This design was run with modified .lib files in place of the original ASAP7 PDK's. Gate delays, capacitances and power were changed (see the excerpt below), so these are not the results of the original ASAP7. The PDK's .lef, .gds and wire RC files are unchanged.

**config.mk**
```make
export PLATFORM = asap7
export DESIGN_NAME = tdm_demux4
export DESIGN_NICKNAME = d
export VERILOG_FILES = /design/src/rtl/tdm_demux_pkg.sv /design/src/rtl/tdm_slot_counter.sv /design/src/rtl/tdm_demux4.sv
export SDC_FILE = /design/constraint.sdc
export NUM_CORES = 1
export LEC_CHECK = 0
export ABC_CLOCK_PERIOD_IN_PS = 420
export BC_NLDM_LIB_FILES = /design/modified/asap7sc7p5t_AO_RVT_FF_nldm_211120.lib /design/modified/asap7sc7p5t_INVBUF_RVT_FF_nldm_220122.lib /design/modified/asap7sc7p5t_OA_RVT_FF_nldm_211120.lib /design/modified/asap7sc7p5t_SIMPLE_RVT_FF_nldm_211120.lib /design/modified/asap7sc7p5t_SEQ_RVT_FF_nldm_220123.lib
export BUFFER_PORTS_ARGS = -buffer_cell BUFx2_ASAP7_75t_R
export CORE_MARGIN = 1
export CORE_UTILIZATION = 50
export CORNER = BC
export CTS_CLUSTER_SIZE = 10
export DETAILED_ROUTE_END_ITERATION = 12
export PLACE_DENSITY = 0.75
export SLEW_MARGIN = 20
export SYNTH_ARGS = -nofsm -noshare
export SYNTH_HDL_FRONTEND = slang
export SYNTH_SLANG_ARGS = --single-unit
```
**constraint.sdc**
```tcl
# times in ps, capacitances in fF
create_clock -name clk -period 420 [get_ports clk]
set_input_delay 21 -clock clk [delete_from_list [all_inputs] [get_ports clk]]
set_output_delay 21 -clock clk [all_outputs]
set_load 2 [all_outputs]
```
**src/rtl/tdm_demux_pkg.sv**
```systemverilog
// Shared types and defaults for the TDM receive demultiplexer.
// Compile-time option TDM_STRICT_SYNC_EN is consumed by tdm_demux4.
package tdm_demux_pkg;

  typedef enum logic {HUNT, LOCK} tdm_state_t;

  localparam int DEFAULT_N_CH = 4;

endpackage

```
**src/rtl/tdm_slot_counter.sv**
```systemverilog
// Modulo-N_CH slot counter for the TDM demux. It can be cleared to 0, loaded
// to 1 (right after a sync bit lands in slot 0), or advanced.
module tdm_slot_counter
  import tdm_demux_pkg::*;
#(
  parameter int N_CH = DEFAULT_N_CH,
  localparam int SEL_W = $clog2(N_CH)
) (
  input  logic             clk,
  input  logic             rst_n,
  input  logic             en,
  input  logic             load1,
  input  logic             clr,
  output logic [SEL_W-1:0] slot,
  output logic             wrap
);

  localparam logic [SEL_W-1:0] LAST = SEL_W'(N_CH - 1);

  assign wrap = (slot == LAST);

  // Clear wins over load, and load wins over a plain advance.
  always_ff @(posedge clk or negedge rst_n) begin
    if (!rst_n) begin
      slot <= '0;
    end else if (clr) begin
      slot <= '0;
    end else if (load1) begin
      slot <= SEL_W'(1);
    end else if (en) begin
      slot <= wrap ? '0 : slot + 1'b1;
    end
  end

endmodule

```
**src/rtl/tdm_demux4.sv**
```systemverilog
// TDM serial-to-channel demultiplexer with frame assembly and sync checking.
// Define TDM_STRICT_SYNC_EN to drop lock when sync is missing at slot 0.
module tdm_demux4
  import tdm_demux_pkg::*;
#(
  parameter int N_CH = DEFAULT_N_CH,
  localparam int SEL_W = $clog2(N_CH)
) (
  input  logic             clk,
  input  logic             rst_n,
  input  logic             din,
  input  logic             din_valid,
  input  logic             frame_sync,
  output logic [N_CH-1:0]  ch_out,
  output logic [N_CH-1:0]  ch_valid,
  output logic [SEL_W-1:0] slot,
  output logic [N_CH-1:0]  frame_q,
  output logic             frame_valid,
  output logic             locked,
  output logic             sync_err
);

  tdm_state_t      state;
  logic [N_CH-1:0] shadow;
  logic [N_CH-1:0] shadow_nxt;
  logic [N_CH-1:0] slot_hot;
  logic [N_CH-1:0] first_hot;
  logic [N_CH-1:0] first_bit;
  logic            wrap;
  logic            hunt_start;
  logic            early_sync;
  logic            strict_drop;
  logic            normal;

  assign hunt_start = (state == HUNT) && din_valid && frame_sync;
  assign early_sync = (state == LOCK) && din_valid && frame_sync && (slot != '0);

`ifdef TDM_STRICT_SYNC_EN
  assign strict_drop = (state == LOCK) && din_valid && !frame_sync && (slot == '0);
`else
  assign strict_drop = 1'b0;
`endif

  assign normal    = (state == LOCK) && din_valid && !early_sync && !strict_drop;
  assign first_hot = {{(N_CH-1){1'b0}}, 1'b1};
  assign first_bit = {{(N_CH-1){1'b0}}, din};
  assign slot_hot  = first_hot << slot;

  always_comb begin
    shadow_nxt       = shadow;
    shadow_nxt[slot] = din;
  end

  tdm_slot_counter #(.N_CH(N_CH)) u_slot_counter (
    .clk   (clk),
    .rst_n (rst_n),
    .en    (normal),
    .load1 (hunt_start || early_sync),
    .clr   (strict_drop),
    .slot  (slot),
    .wrap  (wrap)
  );

  // A sync bit (from HUNT, or early in LOCK) restarts the frame at channel 0.
  always_ff @(posedge clk or negedge rst_n) begin
    if (!rst_n) begin
      state       <= HUNT;
      ch_out      <= '0;
      ch_valid    <= '0;
      frame_q     <= '0;
      frame_valid <= 1'b0;
      locked      <= 1'b0;
      sync_err    <= 1'b0;
      shadow      <= '0;
    end else begin
      ch_valid    <= '0;
      frame_valid <= 1'b0;
      sync_err    <= 1'b0;
      if (hunt_start || early_sync) begin
        ch_out[0] <= din;
        ch_valid  <= first_hot;
        shadow    <= first_bit;
        state     <= LOCK;
        locked    <= 1'b1;
        sync_err  <= early_sync;
      end else if (strict_drop) begin
        sync_err <= 1'b1;
        state    <= HUNT;
        locked   <= 1'b0;
        shadow   <= '0;
      end else if (normal) begin
        ch_out[slot] <= din;
        ch_valid     <= slot_hot;
        shadow       <= shadow_nxt;
        if (wrap) begin
          frame_q     <= shadow_nxt;
          frame_valid <= 1'b1;
        end
      end
    end
  end

endmodule

```
**asap7_excerpts/config.mk**
```make
# From asap7/config.mk (excerpt)
# A value set with ?= is a default, which the design's own settings replace.
export DONT_USE_CELLS          = *x1p*_ASAP7* *xp*_ASAP7*
export DONT_USE_CELLS          += SDF* ICG*
export MIN_ROUTING_LAYER       ?= M2
export MIN_CLK_ROUTING_LAYER   ?= M4
export MAX_ROUTING_LAYER       ?= M7
```
**asap7_excerpts/tech.lef**
```lef
# From asap7/lef/asap7_tech_1x_201209.lef (excerpt)
LAYER M2
  TYPE ROUTING ;
  DIRECTION HORIZONTAL ;
  WIDTH 0.018 ;
  PITCH 0.045 0.036 ;
END M2
LAYER M3
  TYPE ROUTING ;
  DIRECTION VERTICAL ;
  PITCH 0.036 ;
  WIDTH 0.018 ;
END M3
LAYER M4
  TYPE ROUTING ;
  DIRECTION HORIZONTAL ;
  PITCH 0.048 ;
  WIDTH 0.024 ;
END M4
LAYER M5
  TYPE ROUTING ;
  DIRECTION VERTICAL ;
  PITCH 0.048 ;
  WIDTH 0.024 ;
END M5
LAYER M6
  TYPE ROUTING ;
  DIRECTION HORIZONTAL ;
  PITCH 0.064 ;
  WIDTH 0.032 ;
END M6
LAYER M7
  TYPE ROUTING ;
  DIRECTION VERTICAL ;
  PITCH 0.064 ;
  WIDTH 0.032 ;
  TYPE ROUTING ;
  DIRECTION VERTICAL ;
END M7
# From asap7/lef/asap7sc7p5t_28_R_1x_220121a.lef (excerpt)
SITE asap7sc7p5t
  CLASS CORE ;
  SIZE 0.054 BY 0.270 ;
END asap7sc7p5t
```
**asap7_excerpts/setRC.tcl**
```tcl
# From asap7/setRC.tcl (excerpt)
# kohm/um and fF/um, for estimates until the routed wires are extracted.
set_layer_rc -layer M2 -resistance 4.62311E-02 -capacitance 1.84542E-01
set_layer_rc -layer M3 -resistance 3.63251E-02 -capacitance 1.53955E-01
set_layer_rc -layer M4 -resistance 2.03083E-02 -capacitance 1.89434E-01
set_layer_rc -layer M5 -resistance 1.93005E-02 -capacitance 1.71593E-01
set_layer_rc -layer M6 -resistance 1.18619E-02 -capacitance 1.76146E-01
set_layer_rc -layer M7 -resistance 1.25311E-02 -capacitance 1.47030E-01
set_wire_rc -signal -resistance 3.23151E-02 -capacitance 1.73323E-01
set_wire_rc -clock -resistance 5.13971E-02 -capacitance 1.44549E-01
```
**asap7_excerpts/modified/cells.lib**
```liberty
/* modified .lib (not the original values) */
/* Excerpt of the modified library that the flow read. It holds, for a selection of cell families,
   the type with the most total area after synthesis of run 1. It also covers part of the worst
   setup path after layout of run 1. Some of that path's arcs have their delay table, with only the
   index points near the path's slews and loads. The other tables are samples, cut to their first
   index points. Units and nominal conditions, the same in each file, are given once. Everything
   else is left out. */
/* /design/modified/asap7sc7p5t_AO_RVT_FF_nldm_211120.lib (modified) */
library (asap7sc7p5t_AO_RVT_FF_nldm_211120) {
  delay_model : table_lookup;
  capacitive_load_unit (1,ff);
  leakage_power_unit : "1pW";
  time_unit : "1ps";
  voltage_unit : "1V";
  nom_voltage : 0.77;
  lu_table_template (delay_template_7x7_x1) {
    variable_1 : input_net_transition;
    variable_2 : total_output_net_capacitance;
  }
  power_lut_template (power_template_7x7_x1) {
    variable_1 : input_transition_time;
    variable_2 : total_output_net_capacitance;
  }
  cell (AO21x1_ASAP7_75t_R) {
    area : 0.08748;
    leakage_power () {
      value : 51.6695;
    }
    pin (Y) {
      direction : output;
      function : "(A1 * A2) + (B)";
      timing () {
        related_pin : "A1";
        timing_sense : positive_unate;
        timing_type : combinational;
        cell_rise (delay_template_7x7_x1) {
          index_1 ("5, 10, 20");
          index_2 ("0.72, 1.44");
          values ( \
            "13.2899, 15.7416", \
            "14.2362, 16.6919", \
            "15.803, 18.3036" \
          );
        }
      }
      internal_power () {
        related_pin : "B";
        when : "(!A1 * !A2)";
        rise_power (power_template_7x7_x1) {
          index_1 ("5, 10, 20");
          index_2 ("0.72, 1.44, 2.88");
          values ( \
            "0.10837, 0.113468, 0.117889", \
            "0.103166, 0.107361, 0.111938", \
            "0.10012, 0.103922, 0.108755" \
          );
        }
      }
    }
    pin (A1) {
      direction : input;
      capacitance : 0.620008;
    }
    pin (A2) {
      direction : input;
      capacitance : 0.634173;
    }
    pin (B) {
      direction : input;
      capacitance : 0.634463;
    }
  }
}
/* /design/modified/asap7sc7p5t_INVBUF_RVT_FF_nldm_220122.lib (modified) */
library (asap7sc7p5t_INVBUF_RVT_FF_nldm_211120) {
  lu_table_template (delay_template_7x7_x1) {
    variable_1 : input_net_transition;
    variable_2 : total_output_net_capacitance;
  }
  power_lut_template (power_template_7x7_x1) {
    variable_1 : input_transition_time;
    variable_2 : total_output_net_capacitance;
  }
  cell (BUFx6f_ASAP7_75t_R) {
    area : 0.1458;
    leakage_power () {
      value : 143.512;
    }
    pin (Y) {
      direction : output;
      function : "A";
      timing () {
        related_pin : "A";
        timing_sense : positive_unate;
        timing_type : combinational;
        cell_rise (delay_template_7x7_x1) {
          index_1 ("5, 10, 20");
          index_2 ("2.88, 5.76, 11.52");
          values ( \
            "14.9807, 17.2569, 21.1932", \
            "17.092, 19.3567, 23.2588", \
            "20.4891, 22.7801, 26.6991" \
          );
        }
      }
    }
    pin (A) {
      direction : input;
      capacitance : 1.35982;
    }
  }
  cell (INVx1_ASAP7_75t_R) {
    area : 0.04374;
    leakage_power () {
      value : 25.4406;
    }
    pin (Y) {
      direction : output;
      function : "!A";
      timing () {
        related_pin : "A";
        timing_sense : negative_unate;
        timing_type : combinational;
        cell_rise (delay_template_7x7_x1) {
          index_1 ("5, 10");
          index_2 ("0.72, 1.44, 2.88");
          values ( \
            "6.94988, 9.59248, 14.7671", \
            "8.92764, 11.8428, 16.9941" \
          );
        }
      }
      internal_power () {
        related_pin : "A";
        rise_power (power_template_7x7_x1) {
          index_1 ("5, 10, 20");
          index_2 ("0.72, 1.44, 2.88");
          values ( \
            "0.132697, 0.136666, 0.139922", \
            "0.127764, 0.130153, 0.13257", \
            "0.129487, 0.130421, 0.131199" \
          );
        }
      }
    }
    pin (A) {
      direction : input;
      capacitance : 0.615344;
    }
  }
}
/* /design/modified/asap7sc7p5t_OA_RVT_FF_nldm_211120.lib (modified) */
library (asap7sc7p5t_OA_RVT_FF_nldm_211120) {
  lu_table_template (delay_template_7x7_x1) {
    variable_1 : input_net_transition;
    variable_2 : total_output_net_capacitance;
  }
  cell (OA21x2_ASAP7_75t_R) {
    area : 0.10206;
    pin (Y) {
      direction : output;
      function : "(A1 * B) + (A2 * B)";
      timing () {
        related_pin : "A2";
        timing_sense : positive_unate;
        timing_type : combinational;
        cell_rise (delay_template_7x7_x1) {
          index_1 ("80, 160");
          index_2 ("1.44, 2.88");
          values ( \
            "40.0241, 43.8015", \
            "48.7966, 52.9081" \
          );
        }
      }
    }
    pin (A1) {
      direction : input;
      capacitance : 0.643091;
    }
    pin (A2) {
      direction : input;
      capacitance : 0.67443;
    }
    pin (B) {
      direction : input;
      capacitance : 0.661774;
    }
  }
  cell (OAI21x1_ASAP7_75t_R) {
    area : 0.11664;
    leakage_power () {
      value : 93.4061;
    }
    pin (Y) {
      direction : output;
      function : "(!A1 * !A2) + (!B)";
    }
    pin (A1) {
      direction : input;
      capacitance : 1.28878;
    }
    pin (A2) {
      direction : input;
      capacitance : 1.12208;
    }
    pin (B) {
      direction : input;
      capacitance : 1.43405;
    }
  }
}
/* /design/modified/asap7sc7p5t_SIMPLE_RVT_FF_nldm_211120.lib (modified) */
library (asap7sc7p5t_SIMPLE_RVT_FF_nldm_250407) {
  lu_table_template (delay_template_7x7) {
    variable_1 : input_net_transition;
    variable_2 : total_output_net_capacitance;
  }
  cell (AND2x2_ASAP7_75t_R) {
    area : 0.08748;
    cell_leakage_power : 48.4364;
    leakage_power () {
      value : 48.4364;
    }
    pin (Y) {
      direction : output;
      function : "(A * B)";
    }
    pin (A) {
      direction : input;
      capacitance : 0.424145;
    }
    pin (B) {
      direction : input;
      capacitance : 0.432758;
    }
  }
  cell (AND4x1_ASAP7_75t_R) {
    area : 0.10206;
    pin (Y) {
      direction : output;
      function : "(A * B * C * D)";
      timing () {
        related_pin : "D";
        timing_sense : positive_unate;
        timing_type : combinational;
        cell_rise (delay_template_7x7) {
          index_1 ("20, 40, 80");
          index_2 ("2.88, 5.76, 11.52");
          values ( \
            "55.6092, 70.733, 98.6902", \
            "58.466, 73.7413, 101.801", \
            "62.5644, 78.0053, 106.302" \
          );
        }
      }
    }
    pin (A) {
      direction : input;
      capacitance : 0.493193;
    }
    pin (B) {
      direction : input;
      capacitance : 0.460394;
    }
    pin (C) {
      direction : input;
      capacitance : 0.459083;
    }
    pin (D) {
      direction : input;
      capacitance : 0.472542;
    }
  }
  cell (NAND2x1_ASAP7_75t_R) {
    area : 0.08748;
    cell_leakage_power : 60.6089;
    leakage_power () {
      value : 60.6089;
    }
    pin (Y) {
      direction : output;
      function : "(!A) + (!B)";
      timing () {
        related_pin : "A";
        timing_sense : negative_unate;
        timing_type : combinational;
        cell_rise (delay_template_7x7) {
          index_1 ("5, 10");
          index_2 ("0.72, 1.44");
          values ( \
            "8.14269, 10.2451", \
            "9.86368, 11.9786" \
          );
        }
      }
    }
    pin (A) {
      direction : input;
      capacitance : 0.744496;
    }
    pin (B) {
      direction : input;
      capacitance : 0.745579;
    }
  }
  cell (NOR2x2_ASAP7_75t_R) {
    area : 0.1458;
    cell_leakage_power : 58.7189;
    leakage_power () {
      value : 58.7189;
    }
    pin (Y) {
      direction : output;
      function : "(!A * !B)";
      timing () {
        related_pin : "B";
        timing_sense : negative_unate;
        timing_type : combinational;
        cell_rise (delay_template_7x7) {
          index_1 ("80, 160");
          index_2 ("1.44, 2.88, 5.76");
          values ( \
            "24.9444, 32.9633, 45.9993", \
            "32.0579, 42.4714, 59.382" \
          );
        }
      }
    }
    pin (A) {
      direction : input;
      capacitance : 2.12939;
    }
    pin (B) {
      direction : input;
      capacitance : 2.24885;
    }
  }
  cell (OR5x1_ASAP7_75t_R) {
    area : 0.11664;
    cell_leakage_power : 36.9061;
    leakage_power () {
      value : 36.9061;
    }
    pin (Y) {
      direction : output;
      function : "(A) + (B) + (C) + (D) + (E)";
      timing () {
        related_pin : "A";
        timing_sense : positive_unate;
        timing_type : combinational;
        cell_rise (delay_template_7x7) {
          index_1 ("5, 10, 20");
          index_2 ("0.72, 1.44");
          values ( \
            "13.0505, 15.3822", \
            "14.7042, 17.0356", \
            "17.4398, 19.7961" \
          );
        }
      }
    }
    pin (A) {
      direction : input;
      capacitance : 0.56734;
    }
    pin (B) {
      direction : input;
      capacitance : 0.522478;
    }
    pin (C) {
      direction : input;
      capacitance : 0.520474;
    }
    pin (D) {
      direction : input;
      capacitance : 0.52088;
    }
    pin (E) {
      direction : input;
      capacitance : 0.561649;
    }
  }
  cell (TIEHIx1_ASAP7_75t_R) {
    area : 0.04374;
    cell_leakage_power : 0.432423;
    leakage_power () {
      value : 0.432423;
    }
    pin (H) {
      direction : output;
      function : "1";
    }
  }
}
/* /design/modified/asap7sc7p5t_SEQ_RVT_FF_nldm_220123.lib (modified) */
library (asap7sc7p5t_SEQ_RVT_FF_nldm_220123) {
  lu_table_template (delay_template_7x7) {
    variable_1 : input_net_transition;
    variable_2 : total_output_net_capacitance;
  }
  power_lut_template (passive_power_template_7x1) {
    variable_1 : input_transition_time;
  }
  cell (DFFASRHQNx1_ASAP7_75t_R) {
    area : 0.37908;
    leakage_power () {
      value : 133.47;
    }
    pin (QN) {
      direction : output;
      function : "IQN";
      timing () {
        related_pin : "CLK";
        timing_sense : non_unate;
        timing_type : rising_edge;
        cell_fall (delay_template_7x7) {
          index_1 ("10, 20, 40");
          index_2 ("2.88, 5.76, 11.52, 23.04");
          values ( \
            "77.7541, 93.2591, 118.271, 162.882", \
            "82.2696, 97.7753, 122.783, 167.385", \
            "88.9311, 104.449, 129.472, 174.13" \
          );
        }
      }
    }
    pin (CLK) {
      direction : input;
      capacitance : 0.357238;
      internal_power () {
        when : "(!D * !RESETN * !SETN * !QN)";
        rise_power (passive_power_template_7x1) {
          index_1 ("5, 10, 20");
          values ( \
            "0.35457, 0.34944, 0.34447" \
          );
        }
      }
    }
    pin (D) {
      direction : input;
      capacitance : 0.442635;
    }
    pin (RESETN) {
      direction : input;
      capacitance : 0.570065;
    }
    pin (SETN) {
      direction : input;
      capacitance : 0.826767;
    }
    ff (IQN,IQNN) {
      clear : "!SETN";
      clocked_on : "CLK";
      next_state : "!D";
      preset : "!RESETN";
    }
  }
}
```
(results with the modified .lib)
# --- The excerpt's cells in the synthesized netlist of run 1 ---
synth_cell_usage:
  columns: ["lib_cell", "n", "total_area_um2"]
  rows:
  - ["DFFASRHQNx1", 19, 7.203]
  - ["INVx1", 22, 0.962]
  - ["AO21x1", 8, 0.700]
  - ["OAI21x1", 5, 0.583]
  - ["NAND2x1", 6, 0.525]
  - ["BUFx6f", 3, 0.437]
  - ["OA21x2", 3, 0.306]
  - ["AND2x2", 3, 0.262]
  - ["OR5x1", 2, 0.233]
  - ["NOR2x2", 1, 0.146]
  - ["AND4x1", 1, 0.102]
  - ["TIEHIx1", 1, 0.044]
  - ["other types (8)", 13, 1.283]
  - ["total", 87, 12.787]

# --- Slew, load and delay along the final worst setup path of run 1 ---
# Loads are pin plus wire capacitance. Wire resistance can move a delay away from a plain table lookup.
layout_launch:
  kind: "reg-to-reg"
  launch_clk_at_ps: 43.8
layout_path_arcs:
  columns: ["lib_cell", "pins", "edge_in_out", "input_wire_delay_ps", "input_transition_ps", "output_load_fF", "arc_delay_ps", "t_out_ps"]
  rows:
  - ["DFFASRHQNx1", "CLK->QN", "rise->fall", 0.0, 26.4, 7.68, 107.9, 151.7]
  - ["NOR2x2", "B->Y", "fall->rise", 0.5, 82.9, 2.52, 31.2, 183.5]
  - ["AND4x1", "D->Y", "rise->rise", 0.1, 41.4, 9.27, 90.1, 273.7]
  - ["OA21x2", "A2->Y", "rise->rise", 1.8, 112.7, 0.55, 41.2, 316.7]
layout_capture:
  arrival_ps: 316.8
  t_required_ps: 447.3
  slack_ps: 130.6

(results with the modified .lib)
==> results.json, run 1 <==
{
  "path_buf_inv": 0,
  "postCtsSetupBuffers": 0,
  "cts.sinks": 19,
  "setup_viol": 0,
  "die-area_sq_um": 49.80,
  "postSynthAreaPerCell_sq_um": 0.1470,
  "dp_worst_setup_slack_ps": 135.8,
  "clkTransAtPathRegs_ps": 26,
  "finalHoldViolCount": 0,
  "crit_chain": "NOR2x2 > AND4x1 > OA21x2",
  "p_switching_mw": 0.05742,
  "place_congestion": 0.4750,
  "crit_type": "reg -> reg",
  "grt_overflow": 0,
  "rr_worst_depth": 3,
  "reg2reg_from": "u_slot_counter.slot[0]$_DFFE_PN0P_",
  "final_antenna_net_count": 0,
  "tns_ps": 0,
  "fin_area_sq_um": 16.24,
  "tightest_slew_ps": 112.7,
  "start_util_pct": 52.39,
  "grt_pass1_wl_microns": 359,
  "grt_max_degree": 20,
  "p_seq_share_pct": 49.2,
  "cts_tree": "done",
  "final_nets": 136,
  "cts_resized": 0,
  "final_util_pct": 66.55,
  "setup_ws_ps": 130.6,
  "cp_data_arrival_time_ps": 317,
  "diodes": 0,
  "yosys_register_bits": 19,
  "maxCapViolCount": 0,
  "area_growth_pct": 27.02,
  "ys_seq_area_share_pct": 56.33,
  "first_pass_iters": 3,
  "whs_path_depth": 2,
  "p_per_area_nw_per_um2": 11580,
  "ys_types": 20,
  "p_comb_share_pct": 32.5,
  "syn_inst": 87,
  "end_kind": "flip-flop",
  "hold_class": "in -> reg",
  "wl_per_cell_microns": 1.271,
  "post_route_cells_drive_above_1_share_pct": 30.77,
  "max_stage_delay_ps": 108,
  "ys_warn_count": 1,
  "regArea_sq_um": 7.203,
  "place_area_sq_um": 15.47,
  "die_w_microns": 7.057,
  "top_layer": "M5",
  "syn_area_sq_um": 12.79,
  "worstHoldStart": "frame_sync",
  "rrSetupSlack_ps": 131,
  "port_buffers": 21,
  "dr_wl_m4_microns": 18,
  "routed_wl_microns": 211,
  "die_h_microns": 7.057,
  "finalMaxSlewViolations": 0,
  "total_leakage_power_nw": 4.628,
  "fmax_mhz": 3455,
  "multi_input_comb_area_sq_um": 3.820,
  "cts_made_buffers": 3,
  "post-route-period-util_pct": 68.92,
  "critPathLaunch": "u_slot_counter.slot[0]$_DFFE_PN0P_",
  "critPathSlowestCell": "DFFASRHQNx1",
  "grt_usage_pct": 5.710,
  "first_global_vias": 852,
  "vias": 854,
  "coreArea_sq_um": 24.41,
  "layout_min_cycle_time_ps": 289.4,
  "startpoint_type": "flip-flop",
  "clock_path_buffers": 2,
  "cp_top_family": "simple AND/OR/NAND/NOR gates",
  "drt_iter0_markers": 21,
  "critPathRequiredTime_ps": 447,
  "vdd_drop_max_mv": 4.525,
  "wl_m2_microns": 72,
  "nFillCells": 146,
  "swShare_pct": 30.54,
  "fin_skew_ps": 3.030,
  "status": "complete, no violations",
  "rr_endpoint": "frame_q[0]$_DFFE_PN0P_",
  "route.m3.wl_microns": 109,
  "clk_latency_ps": 44,
  "clk_root_buffer_cell": "BUFx2",
  "num_rows": 18,
  "p_int_mw": 0.1306,
  "holdWs_ps": 2.193,
  "drc": 0,
  "p_clk_share_pct": 18.3,
  "rsz0062_at_grt": "no",
  "pin_count": 22,
  "vias_per_cell": 5.145,
  "whs_endpoint": "ch_valid[0]$_DFF_PN0_",
  "cts_max_level": 1,
  "slew_headroom_pct": 64.78,
  "place_hpwl_microns": 154.9,
  "crit_fanout": 10
}
[cell usage after synthesis (all sizes together)]
master,count,area [sq um]
DFFASRHQN,19,7.203
AND4,1,0.1021
OA21,3,0.3062
OR5,2,0.2333
TIEHI,1,0.04374
OAI21,5,0.5832
AND2,3,0.2624
AO32,4,0.4666
OR3,2,0.1750
INV,23,1.035
BUF,6,0.6853
NAND2,7,0.6707
AND3,1,0.08748
NOR2,2,0.2333
AO21,8,0.6998
[timing repair]
action / 4_1_cts / 5_1_grt
hold buffers: 5 / 1
endpoints found under the hold margin: 24 / 11
setup endpoints to repair: 0 / 0
[metal layers]
metal,global-route usage [%],up-vias
M4,1.920,17
M2,11.03,447
M6,0,0
M5,3.413,0
M1,-,336
M3,11.73,54
M7,0,-
[flip-flops by register name, indices dropped and copies added, names as in the netlist]
| register | flops |
|---|---|
| ch_out | 4 |
| ch_valid | 4 |
| frame_q | 4 |
| shadow | 3 |
| state | 1 |
| sync_err | 1 |
| u_slot_counter.slot | 2 |
[per-stage QoR]
stage,power (mW),instances
6_report,0.1880,166
5_1_grt,0.1952,166
4_1_cts,0.1891,165
3_5_place_dp,0.1551,156
3_3_place_gp,0.1538,156
2_1_floorplan,0.1339,105
[power groups by stage]
stage	Clock (mW)	Combinational, mW	Sequential (mW)
3_3_place_gp	0	0.0596	0.0942
5_1_grt	0.0368	0.0648	0.0936
3_5_place_dp	0	0.0604	0.0946
4_1_cts	0.0347	0.0617	0.0927
6_report	0.0343	0.0612	0.0925
2_1_floorplan	0	0.0414	0.0925
[cells by family (layout without fill, tap and decap cells)]
kind of cell / after synthesis / count (layout) / synth area share, %
buffers and inverters: 29 / 54 / 13.45
AOI/OAI and AO/OA: 20 / 20 / 16.08
and+or+nand+nor: 18 / 18 / 13.80
DFF: 19 / 19 / 56.33
other: 1 / 19 / 0.3421
[worst register-to-register path, delay by kind of cell, from the launching register on]
kind	cells	stage delay, ps
AO/OA/AOI/OAI	1	43
flip-flops	1	108
AND/OR/NAND/NOR	2	122
[final cells by class]
cell class / count / share of cell area [%]
timing repair buffer: 27 / 12.12
clock buffer: 4 / 2.065
multi-input combinational: 38 / 23.52
tie: 19 / 5.117
sequential: 19 / 44.34
tap: 36 / 6.463
inverter: 23 / 6.373
[how the worst max path moves through the flow]
stage / end / slack (ps) / depth (start not counted)
4_1_cts: frame_q[1]$_DFFE_PN0P_ / 132 / 3
5_1_grt: frame_q[2]$_DFFE_PN0P_ / 125 / 3
3_3_place_gp: frame_q[2]$_DFFE_PN0P_ / 140 / 3
2_1_floorplan: frame_q[0]$_DFFE_PN0P_ / 180 / 4
6_report: frame_q[0]$_DFFE_PN0P_ / 131 / 3
3_5_place_dp: frame_q[1]$_DFFE_PN0P_ / 136 / 3
[cells in the final DEF, fill, tap and decap left out, types with 3 or more instances in the layout]
master and instances:
OAI21x1 5, OA21x2 3, AO32x1 4, DFFASRHQNx1 19, AO21x1 8, INVx1 22
TIEHIx1 19, BUFx2 30, AND2x2 3, NAND2x1 6
(Power assumes the default switching activity.)
==> run 2: changes to the inputs <==
--- a/config.mk
+++ b/config.mk
@@ -5,7 +5,7 @@
 export SDC_FILE = /design/constraint.sdc
 export NUM_CORES = 1
 export LEC_CHECK = 0
-export ABC_CLOCK_PERIOD_IN_PS = 420
+export ABC_CLOCK_PERIOD_IN_PS = 270
 export BC_NLDM_LIB_FILES = /design/modified/asap7sc7p5t_AO_RVT_FF_nldm_211120.lib /design/modified/asap7sc7p5t_INVBUF_RVT_FF_nldm_220122.lib /design/modified/asap7sc7p5t_OA_RVT_FF_nldm_211120.lib /design/modified/asap7sc7p5t_SIMPLE_RVT_FF_nldm_211120.lib /design/modified/asap7sc7p5t_SEQ_RVT_FF_nldm_220123.lib
 export BUFFER_PORTS_ARGS = -buffer_cell BUFx2_ASAP7_75t_R
 export CORE_MARGIN = 1
==> constraint.sdc (replaced) <==
# times in ps, capacitances in fF
create_clock -name clk -period 270 [get_ports clk]
set_input_delay 13.5 -clock clk [delete_from_list [all_inputs] [get_ports clk]]
set_output_delay 13.5 -clock clk [all_outputs]
set_load 2 [all_outputs]
(results with the modified .lib)
==> results.json, run 2 (synthesis gave the netlist of run 1 again) <==
{
  "die_w_microns": 7.057,
  "post_route_cells_drive_above_1_share_pct": 33.33,
  "mostFrequentLayoutCells": "BUFx2, INVx1, DFFASRHQNx1, TIEHIx1, AO21x1",
  "finalHoldViolCount": 0,
  "fin_skew_ps": 2.946,
  "layoutNonFillerInstCount": 171,
  "clk_root_buffer_cell": "BUFx2",
  "crit_type": "reg -> reg",
  "area_growth_pct": 30.33,
  "rrSetupSlack_ps": 39,
  "hold_class": "in -> reg",
  "start_util_pct": 52.39,
  "place_congestion": 0.5110,
  "p_per_area_nw_per_um2": 17670,
  "fin_area_sq_um": 16.66,
  "end_kind": "flip-flop",
  "grt_max_degree": 20,
  "vias_per_cell": 5.246,
  "final_antenna_net_count": 0,
  "diodes": 0,
  "layout_commonest_cell": "BUFx2",
  "drc": 0,
  "coreArea_sq_um": 24.41,
  "slew_headroom_pct": 81.20,
  "whs_path_depth": 3,
  "cts_resized": 0,
  "post-route-period-util_pct": 85.47,
  "tightest_slew_ps": 60.16,
  "cp_data_arrival_time_ps": 257,
  "clkTransAtPathRegs_ps": 26,
  "first_pass_iters": 2,
  "wl_per_cell_microns": 1.170,
  "place_hpwl_microns": 155,
  "cts_made_buffers": 3,
  "finalPower_mw": 0.2944,
  "die-area_sq_um": 49.80,
  "clk_latency_ps": 43,
  "grt_pass1_wl_microns": 352,
  "startpoint_type": "flip-flop",
  "routed_wl_microns": 200,
  "whs_endpoint": "ch_out[1]$_DFFE_PN0P_",
  "tns_ps": 0,
  "critPathRequiredTime_ps": 297,
  "drt_iter0_markers": 14,
  "cts_tree": "done",
  "status": "complete, no violations",
  "clock_path_buffers": 2,
  "reg2reg_from": "u_slot_counter.slot[0]$_DFFE_PN0P_",
  "placed_cells": 160,
  "worstHoldStart": "din",
  "setup_viol": 0,
  "fmax_mhz": 4333,
  "rsz0062_at_grt": "no",
  "top_regs": "ch_out (4), ch_valid (4), frame_q (4)",
  "cts.sinks": 19,
  "critPathSlowestCell": "DFFASRHQNx1",
  "grt_usage_pct": 5.405,
  "port_buffers": 21,
  "vdd_drop_max_mv": 7.680,
  "total_leakage_power_nw": 4.849,
  "vias": 897,
  "crit_chain": "NOR2x2 > AND4x1 > BUFx3 > OA21x2",
  "finalMaxSlewViolations": 0,
  "crit_fanout": 10,
  "first_global_vias": 884,
  "pin_count": 22,
  "holdWs_ps": 5.421,
  "rr_endpoint": "frame_q[0]$_DFFE_PN0P_",
  "cts_max_level": 1,
  "layout_min_cycle_time_ps": 230.8,
  "place_area_sq_um": 15.82,
  "rr_worst_depth": 4,
  "final_nets": 141,
  "die_h_microns": 7.057,
  "grt_overflow": 0,
  "num_rows": 18,
  "maxCapViolCount": 0,
  "max_stage_delay_ps": 85
}
-- run 2: final cells by class --
| cell class | instances | area (sq um) |
|---|---|---|
| Fill cell | 136 | 7.742 |
| Inverter | 23 | 1.035 |
| Multi-Input combinational cell | 38 | 3.820 |
| Sequential cell | 19 | 7.203 |
| Timing Repair Buffer | 32 | 2.391 |
| Tap cell | 36 | 1.050 |
| Tie cell | 19 | 0.8311 |
| Clock buffer | 4 | 0.3353 |
-- run 2: timing repair --
item                      CTS  global route
setup buffers               0             0
hold endpoints to repair   31             0
hold buffers                7             0
-- run 2: layer usage --
metal / track usage [%] / routed length, microns / up-vias
M1: - / - / 346
M2: 10.75 / 73 / 479
M3: 11.29 / 101 / 54
M4: 1.753 / 13 / 18
M5: 2.730 / 12 / 0
M6: 0 / 0 / 0
M7: 0 / 0 / -
-- run 2: through the flow --
step | setup slack [ps] | util (%)
2_1_floorplan | 29.84 | -
3_3_place_gp | 46.28 | 64.81
3_5_place_dp | 42.46 | 64.81
4_1_cts | 39.38 | 68.28
5_1_grt | 34.44 | 68.28
6_report | 39.23 | 68.28
-- run 2: worst max-delay path: cells and delay by family, from the launching register on --
kind	cells	cell delay, ps
simple gates	2	69
buf+inv	1	31
compound gates	1	28
flops	1	85
-- run 2: worst max-delay path by stage --
stage	from	endpoint	slack (ps)	depth (start not counted)
5_1_grt	u_slot_counter.slot[0]$_DFFE_PN0P_	frame_q[2]$_DFFE_PN0P_	34	4
3_3_place_gp	u_slot_counter.slot[0]$_DFFE_PN0P_	frame_q[0]$_DFFE_PN0P_	46	4
2_1_floorplan	u_slot_counter.slot[1]$_DFFE_PN0P_	frame_q[0]$_DFFE_PN0P_	30	4
6_report	u_slot_counter.slot[0]$_DFFE_PN0P_	frame_q[0]$_DFFE_PN0P_	39	4
4_1_cts	u_slot_counter.slot[0]$_DFFE_PN0P_	frame_q[0]$_DFFE_PN0P_	39	4
3_5_place_dp	u_slot_counter.slot[0]$_DFFE_PN0P_	frame_q[0]$_DFFE_PN0P_	42	4
-- run 2: power breakdown --
part,switching (mW),internal [mW]
Sequential,0.0122,0.129
Clock,0.0262,0.0264
Combinational,0.0506,0.0500
==> run 3: changes to the inputs <==
--- a/config.mk
+++ b/config.mk
@@ -8,11 +8,13 @@
 export ABC_CLOCK_PERIOD_IN_PS = 270
 export BC_NLDM_LIB_FILES = /design/modified/asap7sc7p5t_AO_RVT_FF_nldm_211120.lib /design/modified/asap7sc7p5t_INVBUF_RVT_FF_nldm_220122.lib /design/modified/asap7sc7p5t_OA_RVT_FF_nldm_211120.lib /design/modified/asap7sc7p5t_SIMPLE_RVT_FF_nldm_211120.lib /design/modified/asap7sc7p5t_SEQ_RVT_FF_nldm_220123.lib
 export BUFFER_PORTS_ARGS = -buffer_cell BUFx2_ASAP7_75t_R
+export CORE_ASPECT_RATIO = 1.2
 export CORE_MARGIN = 1
 export CORE_UTILIZATION = 50
 export CORNER = BC
 export CTS_CLUSTER_SIZE = 10
 export DETAILED_ROUTE_END_ITERATION = 12
+export HOLD_SLACK_MARGIN = 8.0
 export PLACE_DENSITY = 0.75
 export SLEW_MARGIN = 20
 export SYNTH_ARGS = -nofsm -noshare
(results with the modified .lib)
==> results.json, run 3 (synthesis gave the netlist of run 1 again) <==
{
  "status": "complete, no violations",
  "slew_headroom_pct": 79.10,
  "maxCapViolCount": 0,
  "final_antenna_net_count": 0,
  "coreArea_sq_um": 24.79,
  "num_rows": 20,
  "route.m3.wl_microns": 108,
  "cts.sinks": 19,
  "wl_per_cell_microns": 1.163,
  "vias": 883,
  "critPathLaunch": "u_slot_counter.slot[0]$_DFFE_PN0P_",
  "tns_ps": 0,
  "drt_iter0_markers": 26,
  "critPathRequiredTime_ps": 294,
  "area_growth_pct": 32.95,
  "rsz0062_at_grt": "no",
  "wl_m2_microns": 69,
  "finalMaxSlewViolations": 0,
  "cts_made_buffers": 3,
  "place_congestion": 0.5038,
  "startpoint_type": "flip-flop",
  "die_w_microns": 6.616,
  "rr_endpoint": "frame_q[1]$_DFFE_PN0P_",
  "first_global_vias": 887,
  "hold_class": "in -> async",
  "rrSetupSlack_ps": 27,
  "cp_data_arrival_time_ps": 267,
  "fin_skew_ps": 2.945,
  "grt_usage_pct": 5.722,
  "dr_wl_m4_microns": 21,
  "mostFrequentLayoutCells": "BUFx2, INVx1, DFFASRHQNx1, TIEHIx1, AO21x1",
  "p_seq_share_pct": 48.1,
  "clock_path_buffers": 2,
  "grt_pass1_wl_microns": 369,
  "fin_area_sq_um": 17.00,
  "total_leakage_power_nw": 4.937,
  "vdd_drop_max_mv": 7.173,
  "final_nets": 144,
  "crit_fanout": 10,
  "p_comb_share_pct": 34.3,
  "first_pass_iters": 3,
  "crit_type": "reg -> reg",
  "top_regs": "ch_out (4), ch_valid (4), frame_q (4)",
  "finalHoldViolCount": 0,
  "layout_min_cycle_time_ps": 243.0,
  "p_int_mw": 0.2059,
  "crit_end": "frame_q[1]$_DFFE_PN0P_",
  "layout_commonest_cell": "BUFx2",
  "end_kind": "flip-flop",
  "grt_max_degree": 20,
  "grt_overflow": 0,
  "setup_viol": 0,
  "place_area_sq_um": 15.85,
  "rr_worst_depth": 3,
  "start_util_pct": 51.59,
  "reg2reg_from": "u_slot_counter.slot[0]$_DFFE_PN0P_",
  "clk_latency_ps": 43,
  "diodes": 0,
  "p_clk_share_pct": 17.6,
  "cts_max_level": 1,
  "swShare_pct": 29.99,
  "die_h_microns": 7.539,
  "routed_wl_microns": 207,
  "drc": 0,
  "port_buffers": 21,
  "pin_count": 22,
  "place_hpwl_microns": 164.7,
  "tightest_slew_ps": 66.87,
  "cts_tree": "done",
  "vias_per_cell": 4.961,
  "die-area_sq_um": 49.88,
  "post_route_cells_drive_above_1_share_pct": 35.51,
  "fmax_mhz": 4115,
  "post-route-period-util_pct": 90.01,
  "postCtsSetupBuffers": 0,
  "clkTransAtPathRegs_ps": 25,
  "clk_root_buffer_cell": "BUFx2",
  "p_switching_mw": 0.08822,
  "p_per_area_nw_per_um2": 17300
}
run 3: metrics by stage:
stage               power (mW)  utilization (%)  setup WS (ps)  hold WS [ps]  std cells
floorplan               0.2083                -          29.84        -13.71        105
global placement        0.2419            63.94          18.69         11.81        163
detailed placement      0.2439            63.94          14.72         12.41        163
CTS                     0.2972            68.53          9.253         9.933        178
global route            0.3068            68.59          20.30         9.061        178
finish                  0.2942            68.59          26.97         9.405        178
run 3: layer usage:
metal	vias to the layer above	global-route usage, %	share of wire, %
M7	-	0	0
M6	0	0	0
M5	0	1.926	3.4
M4	11	2.593	10
M3	56	12.30	52
M2	464	11.09	33
M1	352	-	-
run 3: repair_timing:
| action | in CTS | in global routing |
|---|---|---|
| setup endpoints to repair | 0 | 1 |
| hold buffers | 11 | 0 |
| hold endpoints to repair | 32 | 0 |
| gates resized for setup | 0 | 1 |
run 3: worst max-delay path, stage by stage, from the launching register on:
cell and delay (ps):
DFFASRHQNx1 85, NOR2x2 24, AND4x2 77, OA21x2 35
run 3: power by group through the flow:
stage | registers, mW | logic (mW) | clock network (mW)
2_1_floorplan | 0.144 | 0.0644 | 0
6_report | 0.141 | 0.101 | 0.0519
5_1_grt | 0.144 | 0.108 | 0.0556
4_1_cts | 0.142 | 0.102 | 0.0529
3_3_place_gp | 0.144 | 0.0976 | 0
3_5_place_dp | 0.145 | 0.0988 | 0
run 3: how the worst min path moves through the flow:
| stage | from | endpoint | slack [ps] | cells past startpoint |
|---|---|---|---|---|
| final | rst_n | ch_out[1]$_DFFE_PN0P_ | 9 | 4 |
| after global routing | rst_n | u_slot_counter.slot[1]$_DFFE_PN0P_ | 9 | 4 |
| after CTS | rst_n | ch_out[1]$_DFFE_PN0P_ | 10 | 4 |
| after detailed placement | rst_n | ch_out[1]$_DFFE_PN0P_ | 12 | 1 |
| after global placement | rst_n | ch_out[2]$_DFFE_PN0P_ | 12 | 1 |
| after floorplan | rst_n | ch_out[0]$_DFFE_PN0P_ | -14 | 0 |
run 3: final cells by class:
type / instances / area [sq um]
fillers: 143 / 7.786
flip-flops and latches: 19 / 7.203
multi-input cells: 38 / 3.835
repair buffers: 35 / 2.595
well taps: 40 / 1.166
inverters: 23 / 1.035
tie cells: 19 / 0.8311
clock buffers: 4 / 0.3353
